===== config.mk =====
export PLATFORM = asap7
export DESIGN_NAME = fetch_stage
export DESIGN_NICKNAME = d
export VERILOG_FILES = /design/src/rtl/fetch_stage.sv
export SDC_FILE = /design/constraint.sdc
export NUM_CORES = 1
export LEC_CHECK = 0
export BUFFER_PORTS_ARGS = -buffer_cell BUFx4_ASAP7_75t_R
export CORE_MARGIN = 1.5
export CORE_UTILIZATION = 62
export CORNER = TC
export CTS_CLUSTER_DIAMETER = 30
export CTS_CLUSTER_SIZE = 25
export DETAILED_ROUTE_END_ITERATION = 10
export MAX_ROUTING_LAYER = M5
export PLACE_DENSITY = 0.88
export SETUP_SLACK_MARGIN = 50.0
export SLEW_MARGIN = 40
export SYNTH_ARGS = -nofsm -noshare
export SYNTH_HDL_FRONTEND = slang
export SYNTH_SLANG_ARGS = --single-unit

===== constraint.sdc =====
# times in ps, capacitances in fF
create_clock -name iClkCPU -period 2470 [get_ports iClkCPU]
set_input_delay 247 -clock iClkCPU [delete_from_list [all_inputs] [get_ports iClkCPU]]
set_output_delay 247 -clock iClkCPU [all_outputs]
set_load 2 [all_outputs]

===== src/rtl/fetch_stage.sv =====
// Instruction fetch stage: one-outstanding-request fetch FSM, IF/ID pipeline register,
// a one-entry hold buffer for responses that arrive under a decode stall, and redirect/flush handling.
module fetch_stage #(
  parameter logic [31:0] RESET_PC = 32'h0040_0000
) (
  input  logic        iClkCPU,
  input  logic        iRST,
  input  logic        iStall,
  input  logic        iFlush,
  input  logic        iRedirect,
  input  logic [31:0] iRedirectPC,
  output logic        oIMemReq,
  output logic [31:0] oIMemAddr,
  input  logic [31:0] iIMemRdata,
  input  logic        iIMemValid,
  output logic [31:0] oInstruction,
  output logic [31:0] oPC_ID,
  output logic [31:0] oPC4_ID,
  output logic        oValid_ID,
  output logic [31:0] oPCView
);

  localparam int unsigned XLEN = 32;
  localparam logic [XLEN-1:0] INSN_BYTES = XLEN'(4);

  typedef enum logic [1:0] {
    ST_REQ   = 2'd0,
    ST_WAIT  = 2'd1,
    ST_HOLD  = 2'd2,
    ST_DRAIN = 2'd3
  } state_t;

  state_t          state;
  logic [XLEN-1:0] pc;
  logic [XLEN-1:0] hold_instr;
  logic [XLEN-1:0] hold_pc;
  logic [XLEN-1:0] redirect_target;

  assign redirect_target = {iRedirectPC[XLEN-1:2], 2'b00};
  assign oPCView         = pc;

  // oIMemReq is registered, so the request is visible the cycle after REQ: REQ, WAIT, WAIT+response.
  always_ff @(posedge iClkCPU or posedge iRST) begin
    if (iRST) begin
      state        <= ST_REQ;
      pc           <= RESET_PC;
      hold_instr   <= '0;
      hold_pc      <= '0;
      oIMemReq     <= 1'b0;
      oIMemAddr    <= '0;
      oInstruction <= '0;
      oPC_ID       <= '0;
      oPC4_ID      <= '0;
      oValid_ID    <= 1'b0;
    end else begin
      oIMemReq <= 1'b0;
      if (iRedirect) begin
        pc           <= redirect_target;
        oInstruction <= '0;
        oPC_ID       <= '0;
        oPC4_ID      <= '0;
        oValid_ID    <= 1'b0;
        case (state)
          ST_REQ: begin
            // The request still goes out; DRAIN absorbs its response.
            oIMemReq  <= 1'b1;
            oIMemAddr <= pc;
            state     <= ST_DRAIN;
          end
          ST_WAIT:  state <= iIMemValid ? ST_REQ : ST_DRAIN;
          ST_HOLD:  state <= ST_REQ;
          ST_DRAIN: state <= iIMemValid ? ST_REQ : ST_DRAIN;
          default:  state <= ST_REQ;
        endcase
      end else begin
        if (iFlush) begin
          oInstruction <= '0;
          oPC_ID       <= '0;
          oPC4_ID      <= '0;
          oValid_ID    <= 1'b0;
        end
        case (state)
          ST_REQ: begin
            oIMemReq  <= 1'b1;
            oIMemAddr <= pc;
            state     <= ST_WAIT;
          end
          ST_WAIT: begin
            if (iIMemValid) begin
              if (iStall) begin
                hold_instr <= iIMemRdata;
                hold_pc    <= pc;
                state      <= ST_HOLD;
              end else begin
                if (!iFlush) begin
                  oInstruction <= iIMemRdata;
                  oPC_ID       <= pc;
                  oPC4_ID      <= pc + INSN_BYTES;
                  oValid_ID    <= 1'b1;
                end
                pc    <= pc + INSN_BYTES;
                state <= ST_REQ;
              end
            end
          end
          ST_HOLD: begin
            if (!iStall) begin
              if (!iFlush) begin
                oInstruction <= hold_instr;
                oPC_ID       <= hold_pc;
                oPC4_ID      <= hold_pc + INSN_BYTES;
                oValid_ID    <= 1'b1;
              end
              pc    <= pc + INSN_BYTES;
              state <= ST_REQ;
            end
          end
          ST_DRAIN: begin
            if (iIMemValid) state <= ST_REQ;
          end
          default: state <= ST_REQ;
        endcase
      end
    end
  end

endmodule


===== asap7_excerpts/config.mk =====
# Some lines of asap7/config.mk
# A value set with ?= is a default, which the design's own settings replace.
export DONT_USE_CELLS          = *x1p*_ASAP7* *xp*_ASAP7*
export DONT_USE_CELLS          += SDF* ICG*
export IO_PLACER_H             ?= M4
export IO_PLACER_V             ?= M5
export MIN_ROUTING_LAYER       ?= M2
export MIN_CLK_ROUTING_LAYER   ?= M4
export MAX_ROUTING_LAYER       ?= M7

===== asap7_excerpts/tech.lef =====
# Some lines of asap7/lef/asap7_tech_1x_201209.lef
LAYER M2
  TYPE ROUTING ;
  DIRECTION HORIZONTAL ;
  WIDTH 0.018 ;
  PITCH 0.045 0.036 ;
END M2
LAYER M3
  TYPE ROUTING ;
  DIRECTION VERTICAL ;
  PITCH 0.036 ;
  WIDTH 0.018 ;
END M3
LAYER M4
  TYPE ROUTING ;
  DIRECTION HORIZONTAL ;
  PITCH 0.048 ;
  WIDTH 0.024 ;
END M4
LAYER M5
  TYPE ROUTING ;
  DIRECTION VERTICAL ;
  PITCH 0.048 ;
  WIDTH 0.024 ;
END M5
LAYER M6
  TYPE ROUTING ;
  DIRECTION HORIZONTAL ;
  PITCH 0.064 ;
  WIDTH 0.032 ;
END M6
LAYER M7
  TYPE ROUTING ;
  DIRECTION VERTICAL ;
  PITCH 0.064 ;
  WIDTH 0.032 ;
  TYPE ROUTING ;
  DIRECTION VERTICAL ;
END M7
# Some lines of asap7/lef/asap7sc7p5t_28_R_1x_220121a.lef
SITE asap7sc7p5t
  CLASS CORE ;
  SIZE 0.054 BY 0.270 ;
END asap7sc7p5t

===== asap7_excerpts/setRC.tcl =====
# Some lines of asap7/setRC.tcl
# kohm/um and fF/um, for estimates until the routed wires are extracted.
set_layer_rc -layer M2 -resistance 4.62311E-02 -capacitance 1.84542E-01
set_layer_rc -layer M3 -resistance 3.63251E-02 -capacitance 1.53955E-01
set_layer_rc -layer M4 -resistance 2.03083E-02 -capacitance 1.89434E-01
set_layer_rc -layer M5 -resistance 1.93005E-02 -capacitance 1.71593E-01
set_layer_rc -layer M6 -resistance 1.18619E-02 -capacitance 1.76146E-01
set_layer_rc -layer M7 -resistance 1.25311E-02 -capacitance 1.47030E-01
set_wire_rc -signal -resistance 3.23151E-02 -capacitance 1.73323E-01
set_wire_rc -clock -resistance 5.13971E-02 -capacitance 1.44549E-01

===== asap7_excerpts/cells.lib =====
/* Parts of the Liberty data used for synthesis and timing (excerpt, values as in the source). It
   holds, for a selection of cell families, the type with the most total area after synthesis of run
   1. It also covers part of the worst setup path after layout of run 1. Delay tables are given for
   some arcs of that path, cut to the rows and columns near its slews and loads. Where several
   tables fit an arc's edges, the slowest sets its delay; tables that set no delay on this path are
   left out. All files have the units and conditions of the first. Everything else is left out. */
/* asap7/lib/NLDM/asap7sc7p5t_INVBUF_RVT_TT_nldm_220122.lib.gz */
library (asap7sc7p5t_INVBUF_RVT_TT_nldm_211120) {
  delay_model : table_lookup;
  capacitive_load_unit (1,ff);
  leakage_power_unit : "1pW";
  time_unit : "1ps";
  voltage_unit : "1V";
  nom_temperature : 25;
  nom_voltage : 0.7;
  operating_conditions (PVT_0P7V_25C) {
    process : 1;
    temperature : 25;
    voltage : 0.7;
  }
  lu_table_template (delay_template_7x7_x1) {
    variable_1 : input_net_transition;
    variable_2 : total_output_net_capacitance;
  }
  cell (BUFx3_ASAP7_75t_R) {
    area : 0.08748;
    pin (Y) {
      direction : output;
      function : "A";
      timing () {
        related_pin : "A";
        timing_sense : positive_unate;
        timing_type : combinational;
        cell_fall (delay_template_7x7_x1) {
          index_1 ("5, 10, 20");
          index_2 ("23.04, 46.08");
          values ( \
            "41.9648, 67.0208", \
            "43.6936, 68.7655", \
            "47.1618, 72.2073" \
          );
        }
      }
    }
    pin (A) {
      direction : input;
      capacitance : 0.62959;
    }
  }
  cell (BUFx4_ASAP7_75t_R) {
    area : 0.10206;
    pin (Y) {
      direction : output;
      function : "A";
      timing () {
        related_pin : "A";
        timing_sense : positive_unate;
        timing_type : combinational;
        cell_rise (delay_template_7x7_x1) {
          index_1 ("5, 10");
          index_2 ("5.76, 11.52");
          values ( \
            "27.5835, 34.109", \
            "29.4016, 35.8348" \
          );
        }
      }
    }
    pin (A) {
      direction : input;
      capacitance : 0.538751;
    }
  }
  cell (INVx1_ASAP7_75t_R) {
    area : 0.04374;
    leakage_power () {
      value : 51.1588;
    }
    pin (Y) {
      direction : output;
      function : "!A";
      timing () {
        related_pin : "A";
        timing_sense : negative_unate;
        timing_type : combinational;
        cell_fall (delay_template_7x7_x1) {
          index_1 ("20, 40");
          index_2 ("1.44, 2.88");
          values ( \
            "13.3743, 18.4017", \
            "17.8226, 24.5832" \
          );
        }
      }
    }
    pin (A) {
      direction : input;
      capacitance : 0.619928;
    }
  }
}
/* asap7/lib/NLDM/asap7sc7p5t_OA_RVT_TT_nldm_211120.lib.gz */
library (asap7sc7p5t_OA_RVT_TT_nldm_211120) {
  lu_table_template (delay_template_7x7_x1) {
    variable_1 : input_net_transition;
    variable_2 : total_output_net_capacitance;
  }
  cell (OA21x2_ASAP7_75t_R) {
    area : 0.10206;
    leakage_power () {
      value : 177.822;
    }
    pin (Y) {
      direction : output;
      function : "(A1 * B) + (A2 * B)";
      timing () {
        related_pin : "B";
        timing_sense : positive_unate;
        timing_type : combinational;
        when : "(A1 * !A2)";
        cell_rise (delay_template_7x7_x1) {
          index_1 ("5, 10, 20, 40");
          index_2 ("1.44, 2.88");
          values ( \
            "21.7928, 25.4705", \
            "22.9436, 26.6196", \
            "25.2324, 28.9025", \
            "29.2952, 33.0099" \
          );
        }
      }
    }
    pin (A1) {
      direction : input;
      capacitance : 0.554684;
    }
    pin (A2) {
      direction : input;
      capacitance : 0.584891;
    }
    pin (B) {
      direction : input;
      capacitance : 0.572654;
    }
  }
}
/* asap7/lib/NLDM/asap7sc7p5t_SEQ_RVT_TT_nldm_220123.lib */
library (asap7sc7p5t_SEQ_RVT_TT_nldm_220123) {
  cell (DFFASRHQNx1_ASAP7_75t_R) {
    area : 0.37908;
    leakage_power () {
      value : 288.555;
    }
    pin (QN) {
      direction : output;
      function : "IQN";
    }
    pin (CLK) {
      direction : input;
      capacitance : 0.462899;
    }
    pin (D) {
      direction : input;
      capacitance : 0.561679;
    }
    pin (RESETN) {
      direction : input;
      capacitance : 0.73979;
    }
    pin (SETN) {
      direction : input;
      capacitance : 1.07945;
    }
    ff (IQN,IQNN) {
      clear : "!SETN";
      clocked_on : "CLK";
      next_state : "!D";
      preset : "!RESETN";
    }
  }
}
/* asap7/lib/NLDM/asap7sc7p5t_SIMPLE_RVT_TT_nldm_211120.lib.gz */
library (asap7sc7p5t_SIMPLE_RVT_TT_nldm_211120) {
  lu_table_template (delay_template_7x7_x1) {
    variable_1 : input_net_transition;
    variable_2 : total_output_net_capacitance;
  }
  cell (AND2x2_ASAP7_75t_R) {
    area : 0.08748;
    pin (Y) {
      direction : output;
      function : "(A * B)";
      timing () {
        related_pin : "A";
        timing_sense : positive_unate;
        timing_type : combinational;
        cell_rise (delay_template_7x7_x1) {
          index_1 ("40, 80");
          index_2 ("1.44, 2.88");
          values ( \
            "27.0086, 30.6699", \
            "32.5151, 36.3332" \
          );
        }
      }
    }
    pin (A) {
      direction : input;
      capacitance : 0.483326;
    }
    pin (B) {
      direction : input;
      capacitance : 0.526322;
    }
  }
  cell (NAND2x1_ASAP7_75t_R) {
    area : 0.08748;
    leakage_power () {
      value : 91.2355;
    }
    pin (Y) {
      direction : output;
      function : "(!A) + (!B)";
      timing () {
        related_pin : "A";
        timing_sense : negative_unate;
        timing_type : combinational;
        cell_rise (delay_template_7x7_x1) {
          index_1 ("40, 80, 160");
          index_2 ("5.76, 11.52, 23.04, 46.08");
          values ( \
            "43.7216, 66.2966, 111.945, 202.613", \
            "58.3469, 81.6269, 126.7, 217.199", \
            "80.4883, 110.823, 157.212, 247.532" \
          );
        }
      }
    }
    pin (A) {
      direction : input;
      capacitance : 0.990183;
    }
    pin (B) {
      direction : input;
      capacitance : 0.990331;
    }
  }
  cell (NOR2x1_ASAP7_75t_R) {
    area : 0.08748;
    leakage_power () {
      value : 82.0628;
    }
    pin (Y) {
      direction : output;
      function : "(!A * !B)";
    }
    pin (A) {
      direction : input;
      capacitance : 1.00136;
    }
    pin (B) {
      direction : input;
      capacitance : 1.01718;
    }
  }
  cell (OR3x1_ASAP7_75t_R) {
    area : 0.08748;
    pin (Y) {
      direction : output;
      function : "(A) + (B) + (C)";
      timing () {
        related_pin : "C";
        timing_sense : positive_unate;
        timing_type : combinational;
        cell_rise (delay_template_7x7_x1) {
          index_1 ("5, 10, 20");
          index_2 ("0.72, 1.44");
          values ( \
            "14.2553, 17.3658", \
            "16.0139, 19.159", \
            "19.1532, 22.2542" \
          );
        }
      }
    }
    pin (A) {
      direction : input;
      capacitance : 0.591509;
    }
    pin (B) {
      direction : input;
      capacitance : 0.553062;
    }
    pin (C) {
      direction : input;
      capacitance : 0.553348;
    }
  }
}

==> Cells and area after synthesis of run 1, for the excerpt's cell types <==
{ "synth_cell_usage": {"columns": ["cell", "n", "total_area_um2"], "rows": [
  ["DFFASRHQNx1", 222, 84.156],
  ["OA21x2", 154, 15.717],
  ["NAND2x1", 115, 10.060],
  ["INVx1", 172, 7.523],
  ["NOR2x1", 78, 6.823],
  ["AND2x2", 60, 5.249],
  ["OR3x1", 34, 2.974],
  ["BUFx3", 6, 0.525],
  ["other types (24)", 390, 43.492],
  ["total", 1231, 176.520]
]} }

==> Slew, load and delay along the final worst setup path of run 1 <==
Loads are pin plus wire capacitance. Wire resistance can move a delay away from a plain table lookup.
{ "layout_path_start": {"kind": "input-to-reg", "port_arrival_ps": 247.0} }
{ "layout_path_arcs": {"columns": ["cell", "arc", "edge_in_out", "wire_delay_in_ps", "input_transition_ps", "fanout", "load_cap_fF", "arc_delay_ps"], "rows": [
  ["BUFx4", "A to Y", "rise to rise", 0.2, 0.5, 8, 6.80, 26.6],
  ["INVx1", "A to Y", "rise to fall", 1.2, 23.1, 4, 2.58, 18.2],
  ["OR4x1", "C to Y", "fall to fall", 0.1, 22.5, 2, 1.23, 42.4],
  ["BUFx3", "A to Y", "fall to fall", 0.1, 18.1, 48, 39.99, 62.0],
  ["NAND2x1", "A to Y", "fall to rise", 5.7, 104.0, 20, 17.89, 114.5],
  ["BUFx3", "A to Y", "rise to rise", 3.9, 180.8, 22, 19.07, 64.4],
  ["AND2x2", "A to Y", "rise to rise", 10.8, 74.8, 1, 0.63, 29.6],
  ["OR3x1", "C to Y", "rise to rise", 0.0, 9.9, 1, 0.75, 16.1],
  ["OA21x2", "B to Y", "rise to rise", 0.1, 12.0, 1, 0.74, 21.6]
]} }
{ "layout_path_end": {"arrival_ps": 664.6, "required_ps": 2540.4, "slack_ps": 1875.8} }

==> results of run 1 <==
cell families after synthesis:
kind of cell / count (synthesis) / synth area share
xor gates and xnor gates: 48 / 0.0440
other: 2 / 0.000496
buffers and inverters: 268 / 0.0840
DFF: 222 / 0.477
and+or+nand+nor: 364 / 0.184
AOI/OAI and AO/OA: 327 / 0.210
routing by layer:
metal	routed length [um]	global-route usage	vias up
M4	556	0.0268	168
M5	171	0.0274	0
M1	-	-	4588
M7	0	-	-
M6	0	-	0
M3	2020	0.252	1155
M2	1320	0.290	7006
synth_stat cells:
| library cell | instances |
|---|---|
| OR4x1 | 26 |
| OA21x2 | 154 |
| BUFx6f | 3 |
| AND2x2 | 60 |
| AO221x1 | 35 |
| NOR3x1 | 1 |
| AO21x2 | 1 |
| OA211x2 | 7 |
| OR3x1 | 34 |
| OAI21x1 | 19 |
| BUFx3 | 6 |
| TIELOx1 | 1 |
| NOR2x1 | 78 |
| XOR2x2 | 5 |
| XNOR2x2 | 38 |
| AOI21x1 | 9 |
| TIEHIx1 | 1 |
| OA33x2 | 2 |
| AND4x1 | 1 |
| AO32x1 | 9 |
| AND3x1 | 25 |
| OAI22x1 | 11 |
| NAND2x1 | 115 |
| INVx1 | 172 |
| BUFx2 | 87 |
| OA22x2 | 33 |
| AO21x1 | 44 |
| OR5x1 | 8 |
| OR2x2 | 16 |
| XNOR2x1 | 5 |
| DFFASRHQNx1 | 222 |
| OA222x2 | 3 |
placed cells by master, fill, tap and decap left out, drive strengths merged, types with 4 or more instances in the layout:
cell type	synthesis	final
NOR2	78	78
NAND2	115	115
OR5	8	8
AOI21	9	9
INV	172	172
TIEHI	1	222
AND2	60	60
AND3	25	25
DFFASRHQN	222	222
OAI22	11	11
OR3	34	34
XNOR2	43	43
XOR2	5	5
AO32	9	9
AO21	45	45
AO221	35	35
OA22	33	33
OAI21	19	19
OR4	26	26
OA211	7	7
TIELO	1	4
OR2	16	16
OA21	154	154
BUF	96	263
stage by stage:
step                total power, W   util  hold WS, ps
finish                    0.000401  0.753         63.6
global route              0.000414  0.753         66.1
CTS                       0.000400  0.750         64.1
detailed placement        0.000353  0.742         64.9
global placement          0.000345  0.733         63.9
floorplan                 0.000309      -         69.0
registers in the layout, indices dropped and copies added, names as in the netlist, 2 cells and up:
| name | cells |
|---|---|
| oPC_ID | 32 |
| hold_instr | 32 |
| state | 2 |
| oIMemAddr | 30 |
| oPCView | 30 |
| hold_pc | 30 |
| oInstruction | 32 |
| oPC4_ID | 32 |
worst paths after layout:
kind,startpoint,end,slack [ps],cells past startpoint
min in group asynchronous,iRST,oIMemAddr[27],170,2
worst min-delay path,oPC4_ID[0],oPC4_ID[0],64,2
worst min register to register,oPC4_ID[0],oPC4_ID[0],64,2
worst max-delay path,iIMemValid,oPCView[4],1876,9
worst max register to register,state[0],oPCView[4],1963,8
max in group asynchronous,iRST,oPC_ID[4],2107,5
power groups by stage:
stage / Sequential (W) / Clock, W / Combinational, W
CTS: 0.000164 / 0.0000493 / 0.000187
global placement: 0.000165 / 0 / 0.000180
finish: 0.000164 / 0.0000490 / 0.000188
global route: 0.000166 / 0.0000518 / 0.000196
floorplan: 0.000159 / 0 / 0.000150
detailed placement: 0.000166 / 0 / 0.000186
worst max-delay path: cells and delay by family:
kind	cells	cell delay, ps
AND/OR/NAND/NOR	4	203
buffers and inverters	4	171
AO/OA/AOI/OAI	1	22
final cells by class:
type                    count  area, um2
fillers                  1377       69.7
flip-flops and latches    222       84.2
multi-input cells         739       77.4
well taps                 124       3.62
tie cells                 226       9.89
repair buffers            249       27.4
inverters                 172       7.57
clock buffers              14       2.26
==> qor.csv, run 1 <==
metric,value,unit
maxCapViolCount,0,
p_int,0.000251,W
grt_max_degree,146,
nets,1692,
die_h,19.9,um
powerDensity,1890,nW/um2
grt_pass1_wl,6240,um
globalRoute.totalOverflow,0,
relSlewSlack,0.435,
dr.pass1.iters,4,
ctsResizeCount,0,
yosys_register_bits,222,
ys_types,32,
cts-root-buf,BUFx4,
hold_viol_final,0,
worst_pin_slew,181,ps
dieArea,395,um2
skew,7.24,ps
rsz0062_at_grt,false,
start_kind,input pin,
cts.path.max_buffers,3,
drcViolationCount,0,
cp.arrival,665,ps
synth_seq_area_share,0.477,
drt_iter0_drc,485,
port_buffers,225,
switching_share,0.372,
die_w,19.9,um
critical_path_required,2540,ps
final.setup.tns,0,ps
dp_cells,1730,
cts_tree,built,
diodes,0,
crit_top_cell,BUFx3,
final_cell_area,212,um2
path_cells,BUFx4 > INVx1 > OR4x1 > BUFx3 > NAND2x1 > BUFx3 > AND2x2 > OR3x1 > OA21x2,
postSynthCellCount,1231,
switchingPower,0.000149,W
min_period,594,ps
grt.total_usage,0.159,
clk_pin_slew_worst_paths,26,ps
initial_core_util,0.626,
dpl_cell_area,209,um2
power_frac_comb,0.469,
drive_above_1_share,0.359,
max_freq,1.68,GHz
finalSetupViolCount,0,
avgSynthCellArea,0.143,um2
syn-cell-area,177,um2
drv_slew,0,
endpoint_kind,flip-flop,
pre_cts_slack,1795,ps
worstHoldPathType,flip-flop to flip-flop,
synth_top_area_frac,0.477,
synthTopCellsByArea,"DFFASRHQNx1 (48%), OA21x2 (8.9%), NAND2x1 (5.7%)",
clkPwrFrac,0.122,
viasPerCell,7.40,
status,completed,
dp_hpwl,2930,um
cts_sinks,222,
synthToLayoutAreaGrowth,20.3,%
numCtsBuffers,12,
cts.htree.levels,1,
drt-wirelength-per-cell,2.33,um
cts_setup_buffers,0,
drt_wl_total,4070,um
yosys.area.top_type,DFFASRHQNx1,
p_leak,161,nW
ir_worst_vdd,859,uV
num_io_pins,232,
grt_pass1_vias,11817,
num_vias,12917,
setup_ws,1876,ps
critPathMaxStageDelay,114,ps
path_max_fanout,48,
core_region_area,282,um2
postRouteAntennaNets,0,
stdcell_count,1746,
finalCritPeriodShare,0.241,
num_rows,62,
clk_latency,90,ps
cp_slowest_cell,NAND2x1,
ys_warn_count,1,
seq_power_share,0.409,
ctsHoldBuffers,0,
path_class,input pin to flip-flop,
place.gp.congestion,0.604,
Power figures use the tool's default switching activity.
==> run 2, diff against run 1 <==
- CORE_UTILIZATION: 62 -> 58
- PLACE_DENSITY: 0.88 -> 0.83
- clock period: 2470 -> 610 ps (I/O delays scaled with it)
==> run 2 against run 1 <==
  * Sequential share of layout area fell by 0.65 points
  * Final area increased by 1.7%
  * Critical path type is now flip-flop to flip-flop
  * Core utilization decreased by 3.4 points
  * Die area rose by 5.8%
  * Clock power rose to 4.1 times the previous value
  * Critical endpoint is now oPC4_ID[10]
  * Highest routed layer unchanged
  * Via count grew 1.7%
  * Critical path depth shrank 3
==> qor.csv, run 2 (synthesis gave the netlist of run 1 again) <==
metric,value,unit,change
status,completed,,unchanged
dp_hpwl,2920,um,was 2930 um
min_period,512,ps,
whs_path_depth,4,,was 2
cp_slowest_cell,NAND2x1,,unchanged
grt_pass1_vias,11892,,was 11817
final.setup.tns,0,ps,unchanged
use_m3,0.243,,was 0.252
dieArea,418,um2,was 395 um2
path_max_fanout,40,,was 48
relSlewSlack,0.436,,was 0.435
finalCritPeriodShare,0.839,,
die_h,20.4,um,was 19.9 um
setup_ws,98.3,ps,was 1876 ps
grt.busiest_layer,M2,,unchanged
finalSetupViolCount,0,,unchanged
drive_above_1_share,0.378,,was 0.359
grt_max_degree,95,,was 146
powerDensity,7540,nW/um2,was 1890 nW/um2
rsz0062_at_grt,false,,unchanged
ir_worst_vdd,2400,uV,was 859 uV
r2r_slack,98,ps,was 1963 ps
cts.path.max_buffers,3,,unchanged
critical_path_required,694,ps,was 2540 ps
reg2reg_from,state[1],,was state[0]
viasPerCell,7.30,,was 7.40
ctsHoldBuffers,46,,was 0
globalRoute.totalOverflow,0,,unchanged
place.gp.congestion,0.612,,was 0.604
drv_slew,0,,unchanged
crit_buf_inv,1,,was 4
postRouteAntennaNets,0,,unchanged
skew,7.18,ps,was 7.24 ps
final_common_cell,BUFx4,,unchanged
cts_sinks,222,,unchanged
clk_pin_slew_worst_paths,32,ps,was 26 ps
drt-wirelength-per-cell,2.32,um,was 2.33 um
max_freq,1.95,GHz,
numCtsBuffers,12,,unchanged
cts_tree,built,,unchanged
synthToLayoutAreaGrowth,22.3,%,was 20.3%
core_region_area,300,um2,was 282 um2
wl_m2,1420,um,was 1320 um
dr.pass1.iters,4,,unchanged
grt.total_usage,0.153,,was 0.159
min_to,oPCView[15],,was oPC4_ID[0]
clk_latency,92,ps,was 90 ps
dr_wl_m4,540,um,was 556 um
mostFrequentLayoutCells,"BUFx4 (228), DFFASRHQNx1 (222), TIEHIx1 (222), INVx1 (171), OA21x2 (154)",,unchanged
reg2regPathDepth,6,,was 8
initial_core_util,0.587,,was 0.626
die_w,20.4,um,was 19.9 um
ctsResizeCount,0,,unchanged
cts-root-buf,BUFx4,,unchanged
grt_pass1_wl,6380,um,was 6240 um
port_buffers,225,,unchanged
critPathMaxStageDelay,125,ps,was 114 ps
worst_pin_slew,180,ps,was 181 ps
nets,1741,,was 1692
seq_power_share,0.407,,was 0.409
holdWs,5.92,ps,was 63.6 ps
power_frac_comb,0.470,,was 0.469
worstHoldPathType,input pin to flip-flop,,was flip-flop to flip-flop
drt_wl_total,4180,um,was 4070 um
cts.htree.levels,1,,unchanged
min_from,iRedirectPC[15],,was oPC4_ID[0]
cp.arrival,596,ps,was 665 ps
endpoint_kind,flip-flop,,unchanged
diodes,0,,unchanged
pre_cts_slack,101,ps,was 1795 ps
num_io_pins,232,,unchanged
num_vias,13137,,was 12917
path_class,flip-flop to flip-flop,,was input pin to flip-flop
switching_share,0.373,,was 0.372
grtUsagem2,0.280,,was 0.290
switchingPower,0.000607,W,was 0.000149 W
drcViolationCount,0,,unchanged
p_leak,164,nW,was 161 nW
cp_top_family,simple AND/OR/NAND/NOR gates,,unchanged
maxCapViolCount,0,,unchanged
path_cells,INVx1 > OR4x1 > AND2x2 > NAND2x1 > OA222x2 > NOR2x1,,was BUFx4 > INVx1 > OR4x1 > BUFx3 > NAND2x1 > BUFx3 > AND2x2 > OR3x1 > OA21x2
start_kind,flip-flop,,was input pin
drt_iter0_drc,492,,was 485
use_m4,0.0268,,about the same
cts_setup_buffers,0,,unchanged
m3_length,2040,um,was 2020 um
num_rows,64,,was 62
p_int,0.00102,W,was 0.000251 W
clkPwrFrac,0.123,,was 0.122
r2r-end,oPC4_ID[10],,was oPCView[4]
hold_viol_final,0,,unchanged
## run 2: layout make-up
type                            count  area (um2)
Tap cell                          128        3.73
Sequential cell                   222        84.2
Inverter                          172        7.60
Fill cell                        1504        84.6
Tie cell                          226        9.89
Timing Repair Buffer              298        30.8
Multi-Input combinational cell    739        77.4
Clock buffer                       14        2.26
## run 2: how the worst max path moves through the flow
| stage | slack [ps] | cells past startpoint | from | endpoint |
|---|---|---|---|---|
| after global placement | 105 | 7 | iIMemValid | oPC4_ID[10] |
| after global routing | 83 | 6 | state[1] | oPC4_ID[10] |
| final | 98 | 6 | state[1] | oPC4_ID[10] |
| after floorplan | 126 | 1 | iRST | oPCView[22] |
| after detailed placement | 101 | 7 | iIMemValid | oPC4_ID[10] |
| after CTS | 103 | 6 | state[1] | oPC4_ID[10] |
## run 2: power groups by stage
stage / Sequential (W) / Clock (W) / Combinational, W
after global routing: 0.000671 / 0.000211 / 0.000798
after floorplan: 0.000642 / 0 / 0.000605
final: 0.000663 / 0.000200 / 0.000765
after global placement: 0.000669 / 0 / 0.000733
after CTS: 0.000662 / 0.000201 / 0.000759
after detailed placement: 0.000673 / 0 / 0.000751
## run 2: worst register-to-register path: cells and delay by family (launching register included)
kind            cells  stage delay, ps
compound gates      1              71
buf+inv             1              31
flops               1              84
simple gates        4             322
## run 2: routing by layer
layer | vias to the layer above | share of wire
M3 | 1104 | 0.49
M4 | 152 | 0.13
M6 | 0 | 0
M7 | - | 0
M5 | 0 | 0.040
M1 | 4685 | -
M2 | 7196 | 0.34
## run 2: per-stage QoR
| stage | util | instance area [um2] | power (W) | instances |
|---|---|---|---|---|
| global route | 0.718 | 216 | 0.00168 | 1799 |
| CTS | 0.712 | 214 | 0.00162 | 1792 |
| floorplan | - | 186 | 0.00125 | 1455 |
| detailed placement | 0.693 | 208 | 0.00142 | 1732 |
| global placement | 0.690 | 207 | 0.00140 | 1726 |
| finish | 0.718 | 216 | 0.00163 | 1799 |
==> run 3, diff against run 2 <==
- clock period: 610 -> 500 ps (I/O delays scaled with it)
==> run 3 against run 2 <==
  * Final area increased by 0.98%
  * First-iteration DRC count decreased by 26%
  * Final cell count increased by 2.2%
  * Sequential cell count unchanged
  * Die area unchanged
  * Setup slack got worse by 28 ps
  * Power increased by 22%
  * Sequential share of layout area decreased by 0.38 points
==> qor.csv, run 3 (synthesis gave the netlist of run 1 again) <==
metric,value,unit,change
grt_max_degree,83,,was 95
diodes,0,,unchanged
initial_core_util,0.587,,unchanged
synthToLayoutAreaGrowth,23.5,%,was 22.3%
viasPerCell,7.34,,was 7.30
min_period,429,ps,was 512 ps
max_freq,2.33,GHz,was 1.95 GHz
critical_path_required,571,ps,was 694 ps
clk_latency,93,ps,was 92 ps
drive_above_1_share,0.392,,was 0.378
path_class,flip-flop to flip-flop,,unchanged
powerDensity,9130,nW/um2,was 7540 nW/um2
worst_pin_slew,176,ps,was 180 ps
drt_iter0_drc,362,,was 492
hold_viol_final,0,,unchanged
core_region_area,300,um2,unchanged
relSlewSlack,0.450,,was 0.436
dr.pass1.iters,4,,unchanged
maxCapViolCount,0,,unchanged
cp.arrival,500,ps,was 596 ps
nets,1780,,was 1741
dieArea,418,um2,unchanged
rsz0062_at_grt,false,,unchanged
worstHoldPathType,input pin to flip-flop,,unchanged
drcViolationCount,0,,unchanged
finalSetupViolCount,0,,unchanged
cts-root-buf,BUFx4,,unchanged
globalRoute.totalOverflow,0,,unchanged
start_kind,flip-flop,,unchanged
n_fill_cell,1532,,was 1504
die_w,20.4,um,unchanged
cts_sinks,222,,unchanged
skew,10.6,ps,was 7.18 ps
dp_hpwl,2990,um,was 2920 um
drt-wirelength-per-cell,2.32,um,about the same
num_rows,64,,unchanged
port_buffers,225,,unchanged
cts.path.max_buffers,3,,unchanged
ctsResizeCount,0,,unchanged
cts_tree,built,,unchanged
postRouteAntennaNets,0,,unchanged
place.gp.congestion,0.632,,was 0.612
num_io_pins,232,,unchanged
status,completed,,unchanged
die_h,20.4,um,unchanged
drv_slew,0,,unchanged
holdWs,0.828,ps,was 5.92 ps
grt_pass1_wl,6510,um,was 6380 um
num_vias,13485,,was 13137
ir_worst_vdd,3030,uV,was 2400 uV
final.setup.tns,0,ps,unchanged
drt_wl_total,4260,um,was 4180 um
grt_pass1_vias,11997,,was 11892
endpoint_kind,flip-flop,,unchanged
numCtsBuffers,12,,unchanged
final_common_cell,BUFx4,,unchanged
regArea,84.2,um2,unchanged
cts.htree.levels,1,,unchanged
power,0.00199,W,was 0.00163 W
clk_pin_slew_worst_paths,31,ps,was 32 ps
p_leak,165,nW,was 164 nW
path_max_fanout,26,,was 40
mostFrequentLayoutCells,"BUFx4 (228), DFFASRHQNx1 (222), TIEHIx1 (222), INVx1 (171), OA21x2 (154)",,unchanged
multi_input_comb_area,77.4,um2,unchanged
grt.total_usage,0.157,,was 0.153
finalCritPeriodShare,0.859,,was 0.839
[run 3: through the flow]
| step | worst slack (ps) | utilization | instances | cell area [um2] |
|---|---|---|---|---|
| finish | 70.7 | 0.725 | 1838 | 218 |
| global route | 61.8 | 0.725 | 1838 | 218 |
| CTS | 79.2 | 0.721 | 1825 | 217 |
| detailed placement | 83.8 | 0.696 | 1740 | 209 |
| global placement | 88.1 | 0.692 | 1735 | 208 |
| floorplan | 143 | - | 1455 | 186 |
[run 3: layer usage]
| metal | wire [um] | up-vias | part of all wire | global-route usage |
|---|---|---|---|---|
| M5 | 138 | 0 | 0.032 | 0.0220 |
| M7 | 0 | - | 0 | - |
| M1 | - | 4765 | - | - |
| M4 | 549 | 138 | 0.13 | 0.0277 |
| M2 | 1440 | 7438 | 0.34 | 0.284 |
| M6 | 0 | 0 | 0 | - |
| M3 | 2130 | 1144 | 0.50 | 0.253 |
[run 3: final timing paths]
path	slack, ps	start	to	cells past startpoint
worst min register to register	65	oPC_ID[0]	oPC_ID[0]	2
min in group asynchronous	6	iRST	hold_instr[24]	4
max in group asynchronous	356	iRST	oPC_ID[28]	6
worst min-delay path	0.8	iRedirectPC[23]	oPCView[23]	3
worst max register to register	71	state[0]	oPC4_ID[21]	6
worst max-delay path	71	state[0]	oPC4_ID[21]	6
[run 3: what timing repair did]
action                     CTS  global route
setup endpoints to repair    0             0
hold endpoints to repair    98            12
setup buffers                0             0
hold buffers                71            12
[run 3: layout make-up]
type	count	share of cell area
repair buffers	337	0.151
clock buffers	14	0.0104
multi-input cells	739	0.355
tie cells	226	0.0454
inverters	172	0.0348
well taps	128	0.0171
flip-flops and latches	222	0.386
[run 3: report_power, final]
| group | leakage [nW] | switching, W | internal [W] |
|---|---|---|---|
| registers | 37.2 | 0.000165 | 0.000645 |
| clock network | 3.05 | 0.000156 | 0.0000885 |
| logic | 125 | 0.000425 | 0.000510 |
| total | 165 | 0.000746 | 0.00124 |
[run 3: critical path, stage by stage, from the launching register on]
cell and delay (ps):
DFFASRHQNx1 81, INVx1 41, OR3x1 30, AND2x2 71
NAND2x1 93, OA33x2 72, NAND2x1 14
